--- config.mk ---
export PLATFORM = asap7
export DESIGN_NAME = fifo_flagged
export DESIGN_NICKNAME = d
export VERILOG_FILES = /design/src/rtl/fifo_flagged.sv
export SDC_FILE = /design/constraint.sdc
export NUM_CORES = 1
export LEC_CHECK = 0
export BUFFER_PORTS_ARGS = -buffer_cell BUFx4_ASAP7_75t_R
export CAP_MARGIN = 20
export CORE_MARGIN = 2.5
export CORE_UTILIZATION = 55
export CORNER = TC
export DETAILED_ROUTE_END_ITERATION = 16
export PLACE_DENSITY_LB_ADDON = 0.3
export SETUP_SLACK_MARGIN = 2.0
export SYNTH_ARGS = -nofsm -noshare
export SYNTH_HDL_FRONTEND = slang
export SYNTH_SLANG_ARGS = --single-unit
--- constraint.sdc ---
# times in ps, capacitances in fF
create_clock -name clk -period 480 [get_ports clk]
set_clock_uncertainty 5 [all_clocks]
set_input_delay 72 -clock clk [delete_from_list [all_inputs] [get_ports clk]]
set_output_delay 72 -clock clk [all_outputs]
set_load 0.5 [all_outputs]
--- src/rtl/fifo_flagged.sv ---
// fifo_flagged: parametrised synchronous FIFO with occupancy count, almost flags and sticky errors.
// Define FIFO_FWFT_EN for first-word-fall-through reads; the default is a registered read.
module fifo_flagged #(
    parameter int DEPTH      = 8,
    parameter int DATA_WIDTH = 8,
    parameter int AF_THRESH  = DEPTH - 2,
    parameter int AE_THRESH  = 2
) (
    input  logic                       clk,
    input  logic                       rst,
    input  logic                       wren,
    input  logic                       rden,
    input  logic [DATA_WIDTH-1:0]      i_data,
    input  logic                       clr_err,
    output logic [DATA_WIDTH-1:0]      o_data,
    output logic                       o_valid,
    output logic                       full,
    output logic                       empty,
    output logic                       almost_full,
    output logic                       almost_empty,
    output logic [$clog2(DEPTH):0]     count,
    output logic                       overflow,
    output logic                       underflow
);
    localparam int AW = $clog2(DEPTH);
    localparam int CW = AW + 1;
    localparam logic [CW-1:0] DEPTH_C = CW'(DEPTH);
    localparam logic [CW-1:0] AF_C    = CW'(AF_THRESH);
    localparam logic [CW-1:0] AE_C    = CW'(AE_THRESH);

    logic [DATA_WIDTH-1:0] mem [DEPTH];
    logic [CW-1:0]         wptr, rptr;
    logic                  wr_ok, rd_ok;

    // All status outputs decode from the registered pointers only.
    assign count        = wptr - rptr;
    assign empty        = count == '0;
    assign full         = count == DEPTH_C;
    assign almost_full  = count >= AF_C;
    assign almost_empty = count <= AE_C;
    assign rd_ok        = rden && !empty;
    assign wr_ok        = wren && (!full || rd_ok);

    always_ff @(posedge clk) begin
        if (wr_ok) mem[wptr[AW-1:0]] <= i_data;
    end

    always_ff @(posedge clk) begin
        if (rst) begin
            wptr      <= '0;
            rptr      <= '0;
            overflow  <= 1'b0;
            underflow <= 1'b0;
        end else begin
            if (wr_ok) wptr <= wptr + CW'(1);
            if (rd_ok) rptr <= rptr + CW'(1);
            overflow  <= (overflow && !clr_err) || (wren && !wr_ok);
            underflow <= (underflow && !clr_err) || (rden && !rd_ok);
        end
    end

`ifdef FIFO_FWFT_EN
    assign o_data  = mem[rptr[AW-1:0]];
    assign o_valid = !empty;
`else
    always_ff @(posedge clk) begin
        if (rst) begin
            o_data  <= '0;
            o_valid <= 1'b0;
        end else begin
            o_valid <= rd_ok;
            if (rd_ok) o_data <= mem[rptr[AW-1:0]];
        end
    end
`endif
endmodule

--- asap7_excerpts/config.mk ---
# Excerpt of asap7/config.mk
# The design's config.mk overrides what is set with ?=.
export DONT_USE_CELLS          = *x1p*_ASAP7* *xp*_ASAP7*
export DONT_USE_CELLS          += SDF* ICG*
export PLACE_DENSITY ?= 0.60
export MIN_ROUTING_LAYER       ?= M2
export MIN_CLK_ROUTING_LAYER   ?= M4
export MAX_ROUTING_LAYER       ?= M7
--- asap7_excerpts/tech.lef ---
# Excerpt of asap7/lef/asap7_tech_1x_201209.lef
LAYER M2
  TYPE ROUTING ;
  DIRECTION HORIZONTAL ;
  WIDTH 0.018 ;
  PITCH 0.045 0.036 ;
END M2
LAYER M3
  TYPE ROUTING ;
  DIRECTION VERTICAL ;
  PITCH 0.036 ;
  WIDTH 0.018 ;
END M3
LAYER M4
  TYPE ROUTING ;
  DIRECTION HORIZONTAL ;
  PITCH 0.048 ;
  WIDTH 0.024 ;
END M4
LAYER M5
  TYPE ROUTING ;
  DIRECTION VERTICAL ;
  PITCH 0.048 ;
  WIDTH 0.024 ;
END M5
LAYER M6
  TYPE ROUTING ;
  DIRECTION HORIZONTAL ;
  PITCH 0.064 ;
  WIDTH 0.032 ;
END M6
LAYER M7
  TYPE ROUTING ;
  DIRECTION VERTICAL ;
  PITCH 0.064 ;
  WIDTH 0.032 ;
  TYPE ROUTING ;
  DIRECTION VERTICAL ;
END M7
# Excerpt of asap7/lef/asap7sc7p5t_28_R_1x_220121a.lef
SITE asap7sc7p5t
  CLASS CORE ;
  SIZE 0.054 BY 0.270 ;
END asap7sc7p5t
--- asap7_excerpts/setRC.tcl ---
# Excerpt of asap7/setRC.tcl
# kohm/um and fF/um, for estimates until the routed wires are extracted.
set_layer_rc -layer M2 -resistance 4.62311E-02 -capacitance 1.84542E-01
set_layer_rc -layer M3 -resistance 3.63251E-02 -capacitance 1.53955E-01
set_layer_rc -layer M4 -resistance 2.03083E-02 -capacitance 1.89434E-01
set_layer_rc -layer M5 -resistance 1.93005E-02 -capacitance 1.71593E-01
set_layer_rc -layer M6 -resistance 1.18619E-02 -capacitance 1.76146E-01
set_layer_rc -layer M7 -resistance 1.25311E-02 -capacitance 1.47030E-01
set_wire_rc -signal -resistance 3.23151E-02 -capacitance 1.73323E-01
set_wire_rc -clock -resistance 5.13971E-02 -capacitance 1.44549E-01
--- asap7_excerpts/cells.lib ---
/* Parts of the Liberty data used for synthesis and timing (excerpt, values as in the source). It
   holds, for a selection of cell families, the type with the most instances after synthesis of the
   first run. Some cells of the worst setup path after synthesis of the first run are included. Some
   of that path's arcs have their delay table, with only the index points near the path's slews and
   loads. Of an arc's conditions, only those that set its delay on the path are kept. All files have
   the units and conditions of the first. Everything else is left out. */
/* asap7/lib/NLDM/asap7sc7p5t_INVBUF_RVT_TT_nldm_220122.lib.gz */
library (asap7sc7p5t_INVBUF_RVT_TT_nldm_211120) {
  delay_model : table_lookup;
  capacitive_load_unit (1,ff);
  leakage_power_unit : "1pW";
  time_unit : "1ps";
  voltage_unit : "1V";
  nom_temperature : 25;
  nom_voltage : 0.7;
  operating_conditions (PVT_0P7V_25C) {
    process : 1;
    temperature : 25;
    voltage : 0.7;
  }
  lu_table_template (delay_template_7x7_x1) {
    variable_1 : input_net_transition;
    variable_2 : total_output_net_capacitance;
  }
  cell (INVx1_ASAP7_75t_R) {
    area : 0.04374;
    leakage_power () {
      value : 51.1588;
    }
    pin (Y) {
      direction : output;
      function : "!A";
      max_capacitance : 46.08;
      timing () {
        related_pin : "A";
        timing_sense : negative_unate;
        timing_type : combinational;
        cell_fall (delay_template_7x7_x1) {
          index_1 ("20, 40, 80");
          index_2 ("0.72, 1.44");
          values ( \
            "10.1061, 13.3743", \
            "13.269, 17.8226", \
            "17.3575, 23.7179" \
          );
        }
      }
    }
    pin (A) {
      direction : input;
      capacitance : 0.619928;
      rise_capacitance : 0.619928;
      fall_capacitance : 0.619647;
    }
  }
}
/* asap7/lib/NLDM/asap7sc7p5t_SEQ_RVT_TT_nldm_220123.lib */
library (asap7sc7p5t_SEQ_RVT_TT_nldm_220123) {
  cell (DFFHQNx1_ASAP7_75t_R) {
    area : 0.2916;
    leakage_power () {
      value : 229.737;
    }
    pin (QN) {
      direction : output;
      function : "IQN";
      max_capacitance : 46.08;
    }
    pin (CLK) {
      direction : input;
      capacitance : 0.474736;
      rise_capacitance : 0.474467;
      fall_capacitance : 0.474736;
    }
    pin (D) {
      direction : input;
      capacitance : 0.558822;
      rise_capacitance : 0.558822;
      fall_capacitance : 0.555706;
    }
    ff (IQN,IQNN) {
      clocked_on : "CLK";
      next_state : "!D";
    }
  }
}
/* asap7/lib/NLDM/asap7sc7p5t_SIMPLE_RVT_TT_nldm_211120.lib.gz */
library (asap7sc7p5t_SIMPLE_RVT_TT_nldm_211120) {
  lu_table_template (delay_template_7x7_x1) {
    variable_1 : input_net_transition;
    variable_2 : total_output_net_capacitance;
  }
  cell (AND2x2_ASAP7_75t_R) {
    area : 0.08748;
    pin (Y) {
      direction : output;
      function : "(A * B)";
      max_capacitance : 92.16;
      timing () {
        related_pin : "A";
        timing_sense : positive_unate;
        timing_type : combinational;
        cell_fall (delay_template_7x7_x1) {
          index_1 ("10, 20, 40");
          index_2 ("1.44, 2.88");
          values ( \
            "21.725, 24.9537", \
            "25.4196, 28.5315", \
            "32.0602, 35.2617" \
          );
        }
      }
    }
    pin (A) {
      direction : input;
      capacitance : 0.483326;
      rise_capacitance : 0.483326;
      fall_capacitance : 0.470103;
    }
    pin (B) {
      direction : input;
      capacitance : 0.526322;
      rise_capacitance : 0.526025;
      fall_capacitance : 0.526322;
    }
  }
  cell (AND3x1_ASAP7_75t_R) {
    area : 0.08748;
    leakage_power () {
      value : 100.76;
    }
    pin (Y) {
      direction : output;
      function : "(A * B * C)";
      max_capacitance : 46.08;
    }
    pin (A) {
      direction : input;
      capacitance : 0.589755;
      rise_capacitance : 0.589102;
      fall_capacitance : 0.589755;
    }
    pin (B) {
      direction : input;
      capacitance : 0.553015;
      rise_capacitance : 0.553015;
      fall_capacitance : 0.541101;
    }
    pin (C) {
      direction : input;
      capacitance : 0.55229;
      rise_capacitance : 0.55229;
      fall_capacitance : 0.539277;
    }
  }
  cell (FAx1_ASAP7_75t_R) {
    area : 0.20412;
    pin (CON) {
      direction : output;
      function : "(!A * !B) + (!A * !CI) + (!B * !CI)";
      max_capacitance : 46.08;
      timing () {
        related_pin : "CI";
        timing_sense : negative_unate;
        timing_type : combinational;
        when : "(!A * B)";
        cell_rise (delay_template_7x7_x1) {
          index_1 ("10, 20, 40");
          index_2 ("1.44, 2.88");
          values ( \
            "25.8776, 37.3081", \
            "28.9828, 40.3977", \
            "35.5839, 47.0042" \
          );
        }
      }
    }
    pin (SN) {
      direction : output;
      function : "(A * B * !CI) + (A * !B * CI) + (!A * B * CI) + (!A * !B * !CI)";
      max_capacitance : 46.08;
    }
    pin (A) {
      direction : input;
      capacitance : 1.82696;
      rise_capacitance : 1.82329;
      fall_capacitance : 1.82696;
    }
    pin (B) {
      direction : input;
      capacitance : 1.99671;
      rise_capacitance : 1.99586;
      fall_capacitance : 1.99671;
    }
    pin (CI) {
      direction : input;
      capacitance : 1.49446;
      rise_capacitance : 1.4923;
      fall_capacitance : 1.49446;
    }
  }
  cell (OR3x2_ASAP7_75t_R) {
    area : 0.10206;
    pin (Y) {
      direction : output;
      function : "(A) + (B) + (C)";
      max_capacitance : 92.16;
      timing () {
        related_pin : "B";
        timing_sense : positive_unate;
        timing_type : combinational;
        cell_fall (delay_template_7x7_x1) {
          index_1 ("20, 40");
          index_2 ("2.88, 5.76");
          values ( \
            "41.9452, 48.5763", \
            "46.7935, 53.415" \
          );
        }
      }
    }
    pin (A) {
      direction : input;
      capacitance : 0.59146;
      rise_capacitance : 0.59146;
      fall_capacitance : 0.590717;
    }
    pin (B) {
      direction : input;
      capacitance : 0.551112;
      rise_capacitance : 0.539741;
      fall_capacitance : 0.551112;
    }
    pin (C) {
      direction : input;
      capacitance : 0.58047;
      rise_capacitance : 0.568895;
      fall_capacitance : 0.58047;
    }
  }
  cell (XNOR2x2_ASAP7_75t_R) {
    area : 0.16038;
    pin (Y) {
      direction : output;
      function : "(A * B) + (!A * !B)";
      max_capacitance : 92.16;
      timing () {
        related_pin : "B";
        timing_sense : negative_unate;
        timing_type : combinational;
        when : "!A";
        cell_fall (delay_template_7x7_x1) {
          index_1 ("20, 40");
          index_2 ("2.88, 5.76");
          values ( \
            "41.883, 47.8217", \
            "45.8018, 51.7357" \
          );
        }
      }
    }
    pin (A) {
      direction : input;
      capacitance : 0.972655;
      rise_capacitance : 0.968393;
      fall_capacitance : 0.972655;
    }
    pin (B) {
      direction : input;
      capacitance : 0.940348;
      rise_capacitance : 0.940348;
      fall_capacitance : 0.83577;
    }
  }
}
; Word level (Yosys, flattened, before mapping)
; Memory sizes are Yosys's and may differ from the RTL's. A register that Yosys moved wholly into a read port is not among the register bits.
; Cells that the tools add are included.
[op_classes]
add_sub_neg = 3
multipliers = 0
n_div = 0
n_lt_le_gt_ge = 2
n_eq_ne = 1
shift = 0
muxes = 2
n_bitwise = 0
reduce_logical = 15
[ops]
columns = op, count
row1 = adder 4 x 1 -> 4 bit (second input constant), 2
row2 = logical AND 1 bit, 6
row3 = zero test 1 bit, 5
row4 = equality test 4 bit (second input constant), 1
row5 = greater-or-equal comparator 4 x 3 -> 1 bit (second input constant), 1
row6 = <= comparator 4 x 2 -> 1 bit (second input constant), 1
row7 = zero test 4 bit, 1
row8 = subtractor 4 bit, 1
row9 = logical OR 1 bit, 3
row10 = 2-to-1 mux 1 bit, 2
[totals]
reg_bits = 11
latch_bits = 0
ramBits = 64
romBits = 0
out_inout_bits = 19
word_cells = 29
n_memories = 1
[mem_list]
columns = name, depth, width, rd, rd_clocked_by_memory_dff, wr, line
row1 = mem, 8, 8, 1, 1, 1, 31  ; logic [DATA_WIDTH-1:0] mem [DEPTH];

; Depth between registers and ports, before layout
; Gate-level depths: netlist of the first run.
[depth]
depth_word = 9
depth_mapped = 13
ltp_nobuf = 9

; Least setup slack after synthesis of the first run
; OpenSTA, ideal clock, no wires.
[synth_timing]
path_kind = reg-to-reg
start = register rptr[0]
end = register wptr[2]
setup_time_ps = 20.4
arrival_ps = 420.3
required_ps = 454.6
path_slack_ps = 34.3
stages_incl_launch_ff = 14
n_path_buf = 4
path_cell_list = DFFHQNx1 > BUFx2 > INVx1 > BUFx2 > BUFx2 > AND2x2 > FAx1 > XNOR2x1 > XNOR2x2 > OR3x2 > OA31x2 > BUFx6f > NAND2x2 > AND3x1
[synth_via]
elab_chain_len = 6
word_cells_on_any_way = 8
classes_between = add/sub: 1 / eq/ne: 1 / reduce/logical: 6
[synth_lines]
columns = item, line
row1 = from (decl), 32  ; logic [CW-1:0] wptr, rptr;
row2 = from (signal assigned), 56  ; if (rd_ok) rptr <= rptr + CW'(1);
row3 = subtractor 4 bit *, 36  ; assign count = wptr - rptr;
row4 = via count[2], 21  ; output logic [$clog2(DEPTH):0] count,
row5 = zero test 4 bit, 37  ; assign empty = count == '0;
row6 = zero test 1 bit, 41  ; assign rd_ok = rden && !empty;
row7 = logical AND 1 bit, 41
row8 = logical OR 1 bit *, 42  ; assign wr_ok = wren && (!full || rd_ok);
row9 = logical AND 1 bit *, 42
row10 = to (signal assigned), 55  ; if (wr_ok) wptr <= wptr + CW'(1);
row11 = to (decl), 32
; Mark *: on every way through the listed nets, which the timed path passes. The rest lies on a longest branch.
; A chain may end at the register's enable or synchronous reset.

; Final worst setup path of the first run
[layout_timing]
start = register rptr[1]
end = output port almost_full
[layout_via]
elab_chain_len = 2
[layout_lines]
columns = item, line
row1 = subtractor 4 bit, 36
row2 = greater-or-equal comparator 4 x 3 -> 1 bit, 39  ; assign almost_full = count >= AF_C;
row3 = to (decl), 19  ; output logic almost_full,
; Every way passes these cells.

; Cells and area after synthesis of the first run, for the excerpt's cell types
[synth_cell_usage]
columns = lib_cell, count, area_um2
row1 = DFFHQNx1, 83, 24.203
row2 = INVx1, 83, 3.630
row3 = AND3x1, 77, 6.736
row4 = AND2x2, 7, 0.612
row5 = XNOR2x2, 4, 0.642
row6 = FAx1, 1, 0.204
row7 = OR3x2, 1, 0.102
row8 = types not in the excerpt (26), 248, 25.865
row9 = all cells, 504, 61.994

; Worst setup path after synthesis of the first run, arc by arc
; OpenSTA, ideal clock, no wires.
[synth_launch]
path_kind = reg-to-reg
launch_clk_at_ps = 0.0
[synth_path_arcs]
columns = lib_cell, arc, edge_in_out, in_slew_ps, fanout, load_fF, arc_delay_ps, t_out_ps
row1 = DFFHQNx1, CLK->QN, rise->rise, 0.0, 2, 1.37, 49.6, 49.6
row2 = BUFx2, A->Y, rise->rise, 24.2, 10, 4.48, 30.0, 79.6
row3 = INVx1, A->Y, rise->fall, 23.7, 2, 1.03, 12.2, 91.8
row4 = BUFx2, A->Y, fall->fall, 13.0, 10, 4.29, 26.9, 118.7
row5 = BUFx2, A->Y, fall->fall, 18.9, 10, 4.75, 29.8, 148.5
row6 = AND2x2, A->Y, fall->fall, 20.5, 1, 1.49, 25.7, 174.2
row7 = FAx1, CI->CON, fall->rise, 10.3, 1, 1.51, 26.5, 200.7
row8 = XNOR2x1, B->Y, rise->rise, 52.6, 1, 0.94, 29.0, 229.7
row9 = XNOR2x2, B->Y, rise->fall, 24.5, 6, 4.01, 45.1, 274.8
row10 = OR3x2, B->Y, fall->fall, 20.6, 3, 3.19, 42.8, 317.6
row11 = OA31x2, A3->Y, fall->fall, 20.6, 3, 2.26, 29.9, 347.5
row12 = BUFx6f, A->Y, fall->fall, 16.2, 10, 8.41, 23.9, 371.3
row13 = NAND2x2, B->Y, fall->rise, 14.3, 10, 5.67, 20.6, 391.9
row14 = AND3x1, B->Y, rise->rise, 34.8, 1, 0.56, 28.4, 420.3
[synth_path_end]
arrival_ps = 420.3
required_ps = 454.6
path_slack_ps = 34.3

==> impl_metrics.tcl, run 1 <==
set metrics [dict create \
    die-area_sq_um 244 \
    grt_max_degree 68 \
    synthDistinctLibCells 33 \
    num_antenna_cells 0 \
    power_density_nw_per_um2 11700 \
    cp-end-kind "output pin" \
    fp-row-count 38 \
    cp_slowest_cell "DFFHQNx2" \
    critical-path-top-delay-family "compound AO/OA/AOI/OAI gates" \
    startpoint "rptr[1]" \
    synthesis.nets 518 \
    start_kind "flip-flop" \
    period_share_pct 93.6 \
    drv_cap 0 \
    placed_area_sq_um 65.4 \
    synth_ff_type "DFFHQNx1" \
    hold_path.class "in2reg" \
    dr.pass1.iters 4 \
    min_from "rst" \
    area_delta_synth_final_pct 8.87 \
    place_hpwl_um 878 \
    drt_iter0_drc 117 \
    worstPathMaxFanout 67 \
    peakVddDrop_uv 6120 \
    p_sw_uw 242 \
    final_area_sq_um 67.5 \
    synth_area_per_cell_sq_um 0.123 \
    cts-root-buf "BUFx2" \
    antenna_left 0 \
    fin_setup_tns_ps 0 \
    p_leak_uw 0.0636 \
    swShare_pct 30.6 \
    cp_cell_sequence "BUFx10 > OA211x2 > OA31x2 > OR2x2 > AO21x1 > BUFx4" \
    p_seq_share_pct 42.3 \
    clock-sinks 83 \
    wl_m4_um 138 \
    io_buffers 31 \
    place.gp.congestion 0.556 \
    ys_ff_latch 83 \
    internal-power_uw 547 \
    die_w_um 15.6 \
    htreeDepth 3 \
    clockBufferDepth 2 \
    synth_area_leaders "DFFHQNx1 39%, AND3x1 11%, OA211x2 6.6%" \
    slew_violations 0 \
    synth_top_area_share_pct 39.0 \
    p_clk_share_pct 18.2 \
    ios 32 \
    top_layer_used "M5" \
    nFillCells 583 \
    drive_gt1_share_pct 34.4 \
    core_area_sq_um 108 \
    ys_seq_area_share_pct 39.0 \
    min_period_ps 449 \
    ys_async_sr_fraction_pct 0 \
    via_count 4339 \
    p_comb_share_pct 39.5 \
    clk_pin_slew_ps 44 \
    grt_pass1_vias 3911 \
    setup_viol 0 \
    critPathArrivalTime_ps 372 \
    wl_m3_um 608 \
    crit_type "reg2out" \
    grt_pass1_wl_mm 2.00 \
    fmax_ghz 2.23 \
    required_ps 403 \
    synthesis.area_sq_um 62.0 \
    clk-insertion-delay-late_ps 68 \
    r2r-start "wptr[1]" \
    die_h_um 15.6 \
    final_nets 538 \
    start_util_pct 57.4 \
    maxSlewHeadroom_pct 45.5 \
    wirelength_mm 1.26 \
    grt_overflow 0 \
    status "complete, no violations" \
    rsz0062_at_grt "no" \
    track_usage_pct 6.27 \
    numCtsBuffers 9 \
    critPathBufInv 2 \
    synth_cells 504 \
    wl_per_cell_um 2.09 \
    synthTopCellsByCount "83 x DFFHQNx1, 83 x INVx1, 77 x AND3x1, 39 x AO21x2" \
    synth.largest_area_cell "DFFHQNx1" \
    wirelength_m2_um 484 \
    hold_viol_final 0 \
    vias_per_cell 7.17 \
    cpPeakStageDelay_ps 73 \
    cts_tree "done" \
    tightest_slew_ps 174 \
    drcViolationCount 0 \
    ys_warn_count 1 \
]
==> placed cells by master (no fill, tap or decap), types with 7 or more instances in the layout <==
master	count
AO21x1	28
NAND2x2	8
OR3x1	17
DFFHQNx1	82
BUFx2	10
AND3x1	77
AND2x2	7
OA31x2	7
BUFx4	31
INVx1	83
BUFx3	9
OA21x2	10
AO21x2	39
OA211x2	35
NAND2x1	35
NOR2x1	12
==> cells by family (layout without fill, tap and decap cells) <==
logic type      Yosys count  in the layout  share of synthesized area, %
simple gates            168            168                          24.8
compound gates          127            127                          23.1
buf+inv                 117            142                          10.7
flops                    83             83                          39.0
xor+xnor                  8              8                          2.09
fa+ha+maj                 1              1                         0.329
==> through the flow <==
stage	cells	hold slack, ps	power [uW]	worst slack (ps)	util (%)
floorplan	504	58.3	594	34.3	-
global placement	588	59.6	651	86.0	60.5
detailed placement	588	59.8	654	83.4	60.5
CTS	604	11.0	789	16.3	62.3
global route	605	7.69	815	6.20	62.5
finish	605	12.8	788	30.9	62.5
==> state kept, by name, indices dropped and copies added, names as in the netlist <==
register / count
o_valid: 1
overflow: 1
wptr: 4
mem: 64
o_data: 8
underflow: 1
rptr: 4
==> metal layers <==
layer / up-vias / GRT usage [%]
M7: - / 0
M6: 0 / 0
M5: 0 / 1.61
M4: 40 / 1.63
M3: 259 / 12.5
M2: 2323 / 14.7
M1: 1717 / -
==> power groups by stage <==
stage | logic, uW | clock network (uW) | registers (uW)
after floorplan | 253 | 0 | 341
after global placement | 307 | 0 | 344
after detailed placement | 310 | 0 | 344
after CTS | 311 | 144 | 334
after global routing | 328 | 151 | 336
final | 312 | 143 | 333
==> path summary, 6_finish.rpt <==
kind / cells past startpoint / end / slack (ps)
worst max register to register: 8 / mem[4][7] / 69
worst min-delay path: 2 / underflow / 13
worst min register to register: 2 / mem[3][6] / 59
worst max-delay path: 6 / almost_full / 31
==> area by class of cell <==
class | instances | area [sq um] | area share (%)
clock buffers | 15 | 1.90 | 2.81
well taps | 76 | 2.22 | 3.28
flip-flops and latches | 83 | 24.2 | 35.9
inverters | 85 | 3.75 | 5.55
repair buffers | 41 | 4.16 | 6.16
clock inverters | 1 | 0.0729 | 0.108
multi-input cells | 304 | 31.2 | 46.2
==> repair_timing <==
action | 4_1_cts | 5_1_grt
hold buffers | 0 | 0
endpoints found under the setup margin | 0 | 3
setup buffers | 0 | 1
gates resized for setup | 0 | 2
==> worst register-to-register path, stage delays in order, from the launching register on <==
cell	delay, ps
DFFHQNx1	88
FAx1	45
XNOR2x1	30
XNOR2x2	46
OR3x2	45
OA31x2	54
BUFx3	48
AND3x1	21
AO21x2	26
(Power assumes the default switching activity.)
==> run 2: changes to the inputs <==
- CORE_UTILIZATION: 55 -> 35
- clock period: 480 -> 470 ps (I/O delays scaled with it)
==> run 2 against run 1 <==
Against the previous run: global-route usage is 1.5 points lower; final cell count is 3.1% higher; critical path depth stayed put; clock power is 20% higher; highest routed layer unchanged.
==> impl_metrics.tcl, run 2 (same netlist as run 1, synthesis figures left out) <==
set metrics [dict create \
    r2r-start "wptr[1]" \
    mostFrequentLayoutCell "INVx1" \
    cts_tree "done" \
    hold_depth 2 \
    cts-root-buf "BUFx4" \
    cts_resized 0 \
    hold_path_end "underflow" \
    vias_per_cell 6.95 \
    required_ps 395 \
    critPathArrivalTime_ps 374 \
    period_share_pct 95.7 \
    slew_violations 0 \
    die_h_um 18.3 \
    wirelength_m2_um 598 \
    cpPeakStageDelay_ps 71 \
    whs_ps 17.3 \
    cp-end-kind "output pin" \
    grt_pass1_vias 3874 \
    largest_register_ffs 64 \
    drcViolationCount 0 \
    drt_iter0_drc 98 \
    start_util_pct 36.2 \
    wl_m4_um 115 \
    die-area_sq_um 335 \
    fin_setup_tns_ps 0 \
    io_buffers 31 \
    rrSetupSlack_ps 59 \
    postCtsSetupBuffers 0 \
    antenna_left 0 \
    critPathBufInv 2 \
    num_antenna_cells 0 \
    clk_pin_slew_ps 26 \
    clockBufferDepth 2 \
    status "complete, no violations" \
    cp_cell_sequence "BUFx6f > OA211x2 > OA31x2 > OR2x2 > AO21x1 > BUFx4" \
    track_usage_pct 4.75 \
    rsz0062_at_grt "no" \
    dr.pass1.iters 4 \
    area_delta_synth_final_pct 10.3 \
    min_from "rst" \
    grt_max_degree 68 \
    hold_path.class "in2reg" \
    clk-insertion-delay-late_ps 67 \
    maxSlewHeadroom_pct 46.7 \
    wl_per_cell_um 2.14 \
    setup_viol 0 \
    worstRegToRegCells 8 \
    crit_type "reg2out" \
    final_nets 537 \
    cp_slowest_cell "OA211x2" \
    drive_gt1_share_pct 34.3 \
    core_area_sq_um 171 \
    dp_cells 608 \
    nFillCells 861 \
    wl_m3_um 597 \
    drv_cap 0 \
    min_period_ps 450 \
    htreeDepth 3 \
    via_count 4334 \
    grt_pass1_wl_mm 2.05 \
    grt_overflow 0 \
    die_w_um 18.3 \
    fin_cells 624 \
    worstPathMaxFanout 67 \
    place_hpwl_um 918 \
    fmax_ghz 2.22 \
    cts_hold_buf 0 \
    wirelength_mm 1.34 \
    peakVddDrop_uv 2230 \
    critical-path-top-delay-family "compound AO/OA/AOI/OAI gates" \
    fp-row-count 48 \
    path_depth 6 \
    p_leak_uw 0.0641 \
    place.gp.congestion 0.554 \
    ios 32 \
    numCtsBuffers 9 \
    power_density_nw_per_um2 12200 \
    layout_common_cells "83 x INVx1, 82 x DFFHQNx1, 77 x AND3x1, 40 x BUFx4, 39 x AO21x2" \
    r2r-end "mem[5][4]" \
    start_kind "flip-flop" \
    clock-sinks 83 \
    hold_viol_final 0 \
    tightest_slew_ps 171 \
]
run 2: cell count changes in the layout (fill, tap and decap cells not counted):
cell	before	now
BUFx10	4	1
BUFx2	10	1
INVx5	0	1
BUFx6f	0	1
BUFx4	31	40
BUFx24	1	2
INVx3	1	0
BUFx3	9	8
INVx6	0	1
run 2: worst max-delay path by stage:
stage / startpoint / end / slack [ps]
after floorplan: rptr[0] / wptr[2] / 24
after global placement: rptr[0] / mem[6][6] / 73
after detailed placement: wptr[1] / mem[6][6] / 72
after CTS: rptr[1] / almost_full / 16
after global routing: rptr[1] / almost_full / 3
final: rptr[1] / almost_full / 20
run 2: routing by layer:
layer	GRT usage, %	part of all wire, %	up-vias
M1	-	-	1715
M2	11.4	45	2414
M3	8.70	45	188
M4	1.91	8.6	17
M5	1.08	2.0	0
M6	0	0	0
M7	0	0	-
run 2: power breakdown:
group | total [uW] | internal [uW] | switching, uW
logic | 321 | 174 | 146
clock network | 171 | 94.3 | 76.7
registers | 341 | 311 | 30.2
total | 833 | 579 | 253
run 2: metrics by stage:
stage          total power, uW  area, sq um  util, %  worst slack (ps)
6_report                   833         68.4     39.9              20.4
5_1_grt                    861         68.4     39.9              2.76
4_1_cts                    836         68.4     39.9              16.2
3_5_place_dp               671         66.0     38.5              71.6
3_3_place_gp               670         66.0     38.5              72.9
2_1_floorplan              607         62.0        -              24.3
run 2: layout make-up:
cell class / count / area [sq um] / share of cell area (%)
flip-flops and latches: 83 / 24.2 / 35.4
multi-input cells: 304 / 31.2 / 45.6
clock buffers: 14 / 2.19 / 3.20
well taps: 96 / 2.80 / 4.09
repair buffers: 40 / 4.01 / 5.86
inverters: 85 / 3.75 / 5.48
clock inverters: 2 / 0.219 / 0.320
==> run 3: changes to the inputs <==
- CELL_PAD_IN_SITES_DETAIL_PLACEMENT: default -> 0
- CELL_PAD_IN_SITES_GLOBAL_PLACEMENT: default -> 1
- CORE_UTILIZATION: 35 -> 48
==> run 3 against run 2 <==
Against the previous run: first-iteration DRC count rose by 32%; via count fell by 1.4%; global-route usage rose by 0.95 points; worst hold slack improved by 1.3 ps; fmax fell by 0.77%; final area fell by 1.8%; clock power fell by 20%; non-clock buffer count fell by 2; largest power group unchanged.
==> impl_metrics.tcl, run 3 (same netlist as run 1, synthesis figures left out) <==
set metrics [dict create \
    grt_pass1_vias 3755 \
    clock-sinks 83 \
    io_buffers 31 \
    cpPeakStageDelay_ps 57 \
    rrSetupSlack_ps 57 \
    die_h_um 16.4 \
    start_kind "flip-flop" \
    fin_setup_tns_ps 0 \
    track_usage_pct 5.70 \
    r2r-end "mem[4][0]" \
    min_from "rst" \
    numCtsBuffers 9 \
    hold_viol_final 0 \
    r2r-start "rptr[1]" \
    min_period_ps 453 \
    cp_slowest_cell "AO222x2" \
    layout_common_cells "83 x INVx1, 82 x DFFHQNx1, 77 x AND3x1, 40 x BUFx4, 39 x AO21x2" \
    wirelength_mm 1.25 \
    period_share_pct 96.4 \
    drv_cap 0 \
    ios 32 \
    power_density_nw_per_um2 11800 \
    htreeDepth 3 \
    worstRegToRegCells 8 \
    crit_type "reg2out" \
    place_hpwl_um 874 \
    via_count 4275 \
    clk_pin_slew_ps 25 \
    cp_cell_sequence "BUFx3 > INVx1 > AO222x2 > AND4x1 > OR2x2 > AO21x1 > BUFx4" \
    die_w_um 16.4 \
    drcViolationCount 0 \
    tightest_slew_ps 160 \
    nFillCells 710 \
    final_nets 535 \
    wl_per_cell_um 2.05 \
    mostFrequentLayoutCell "INVx1" \
    core_area_sq_um 125 \
    p_leak_uw 0.0624 \
    hold_path.class "in2reg" \
    drive_gt1_share_pct 34.0 \
    maxSlewHeadroom_pct 50.2 \
    slew_violations 0 \
    peakVddDrop_uv 6370 \
    fmax_ghz 2.21 \
    rsz0062_at_grt "no" \
    setup_viol 0 \
    status "complete, no violations" \
    critPathArrivalTime_ps 378 \
    drt_iter0_drc 129 \
    vias_per_cell 7.03 \
    place.gp.congestion 0.543 \
    dr.pass1.iters 4 \
    fin_util_pct 53.7 \
    grt_overflow 0 \
    cp-end-kind "output pin" \
    hold_depth 2 \
    cts-root-buf "BUFx4" \
    largest_register_ffs 64 \
    grt_pass1_wl_mm 1.97 \
    fp-row-count 41 \
    hold_path_end "underflow" \
    antenna_left 0 \
    area_delta_synth_final_pct 8.28 \
    grt_max_degree 66 \
    clk-insertion-delay-late_ps 65 \
    clockBufferDepth 2 \
    num_antenna_cells 0 \
    required_ps 395 \
    placed_area_sq_um 65.3 \
    cts_tree "done" \
    start_util_pct 49.6 \
    die-area_sq_um 268 \
    final_area_sq_um 67.1 \
    worstPathMaxFanout 15 \
]
run 3: cell count changes in the layout (fill, tap and decap cells not counted):
cell	change
BUFx24	-2
BUFx3	-2
BUFx10	+1
BUFx2	+1
BUFx4f	+1
BUFx6f	-1
INVx3	+1
INVx5	-1
run 3: power by group:
| part | internal [uW] | switching (uW) |
|---|---|---|
| clock network | 62.6 | 73.3 |
| logic | 173 | 142 |
| registers | 311 | 30.0 |
| total | 547 | 245 |
run 3: critical path: cells and delay by family, from the launching register on:
family | cells | cell delay (ps)
compound gates | 2 | 82
simple gates | 2 | 63
flops | 1 | 54
buf+inv | 3 | 110
run 3: final cells by class:
| class | count | area, sq um | area share [%] |
|---|---|---|---|
| clock buffers | 14 | 1.59 | 2.37 |
| clock inverters | 2 | 0.190 | 0.282 |
| inverters | 85 | 3.75 | 5.58 |
| multi-input cells | 304 | 31.2 | 46.5 |
| flip-flops and latches | 83 | 24.2 | 36.1 |
| well taps | 82 | 2.39 | 3.56 |
| repair buffers | 38 | 3.81 | 5.67 |
run 3: repair_timing:
| action | in CTS | in global routing |
|---|---|---|
| resized for setup | 1 | 1 |
| hold buffers | 0 | 0 |
| gates cloned | 0 | 0 |
| setup buffers | 0 | 0 |
| setup endpoints to repair | 4 | 4 |
run 3: through the flow:
step                worst slack [ps]  hold WS, ps  total power [uW]  cells
detailed placement              58.8         60.1               668    592
CTS                             2.92         17.5               796    608
finish                          16.9         18.6               792    608
global route                    2.73         15.3               822    608
global placement                63.1         59.6               665    592
floorplan                       24.3         58.3               607    504
run 3: worst max path at each step:
stage / startpoint / endpoint / slack [ps] / cells past startpoint
final: rptr[2] / almost_full / 17 / 7
after global placement: rptr[1] / mem[0][4] / 63 / 6
after detailed placement: rptr[1] / mem[4][7] / 59 / 6
after floorplan: rptr[0] / wptr[2] / 24 / 13
after global routing: rptr[2] / almost_empty / 3 / 7
after CTS: rptr[1] / almost_full / 3 / 6
run 3: routing by layer:
layer	track usage, %	wire, um
M4	1.97	122
M5	1.57	22
M7	0	0
M3	9.75	528
M6	0	0
M2	14.6	573
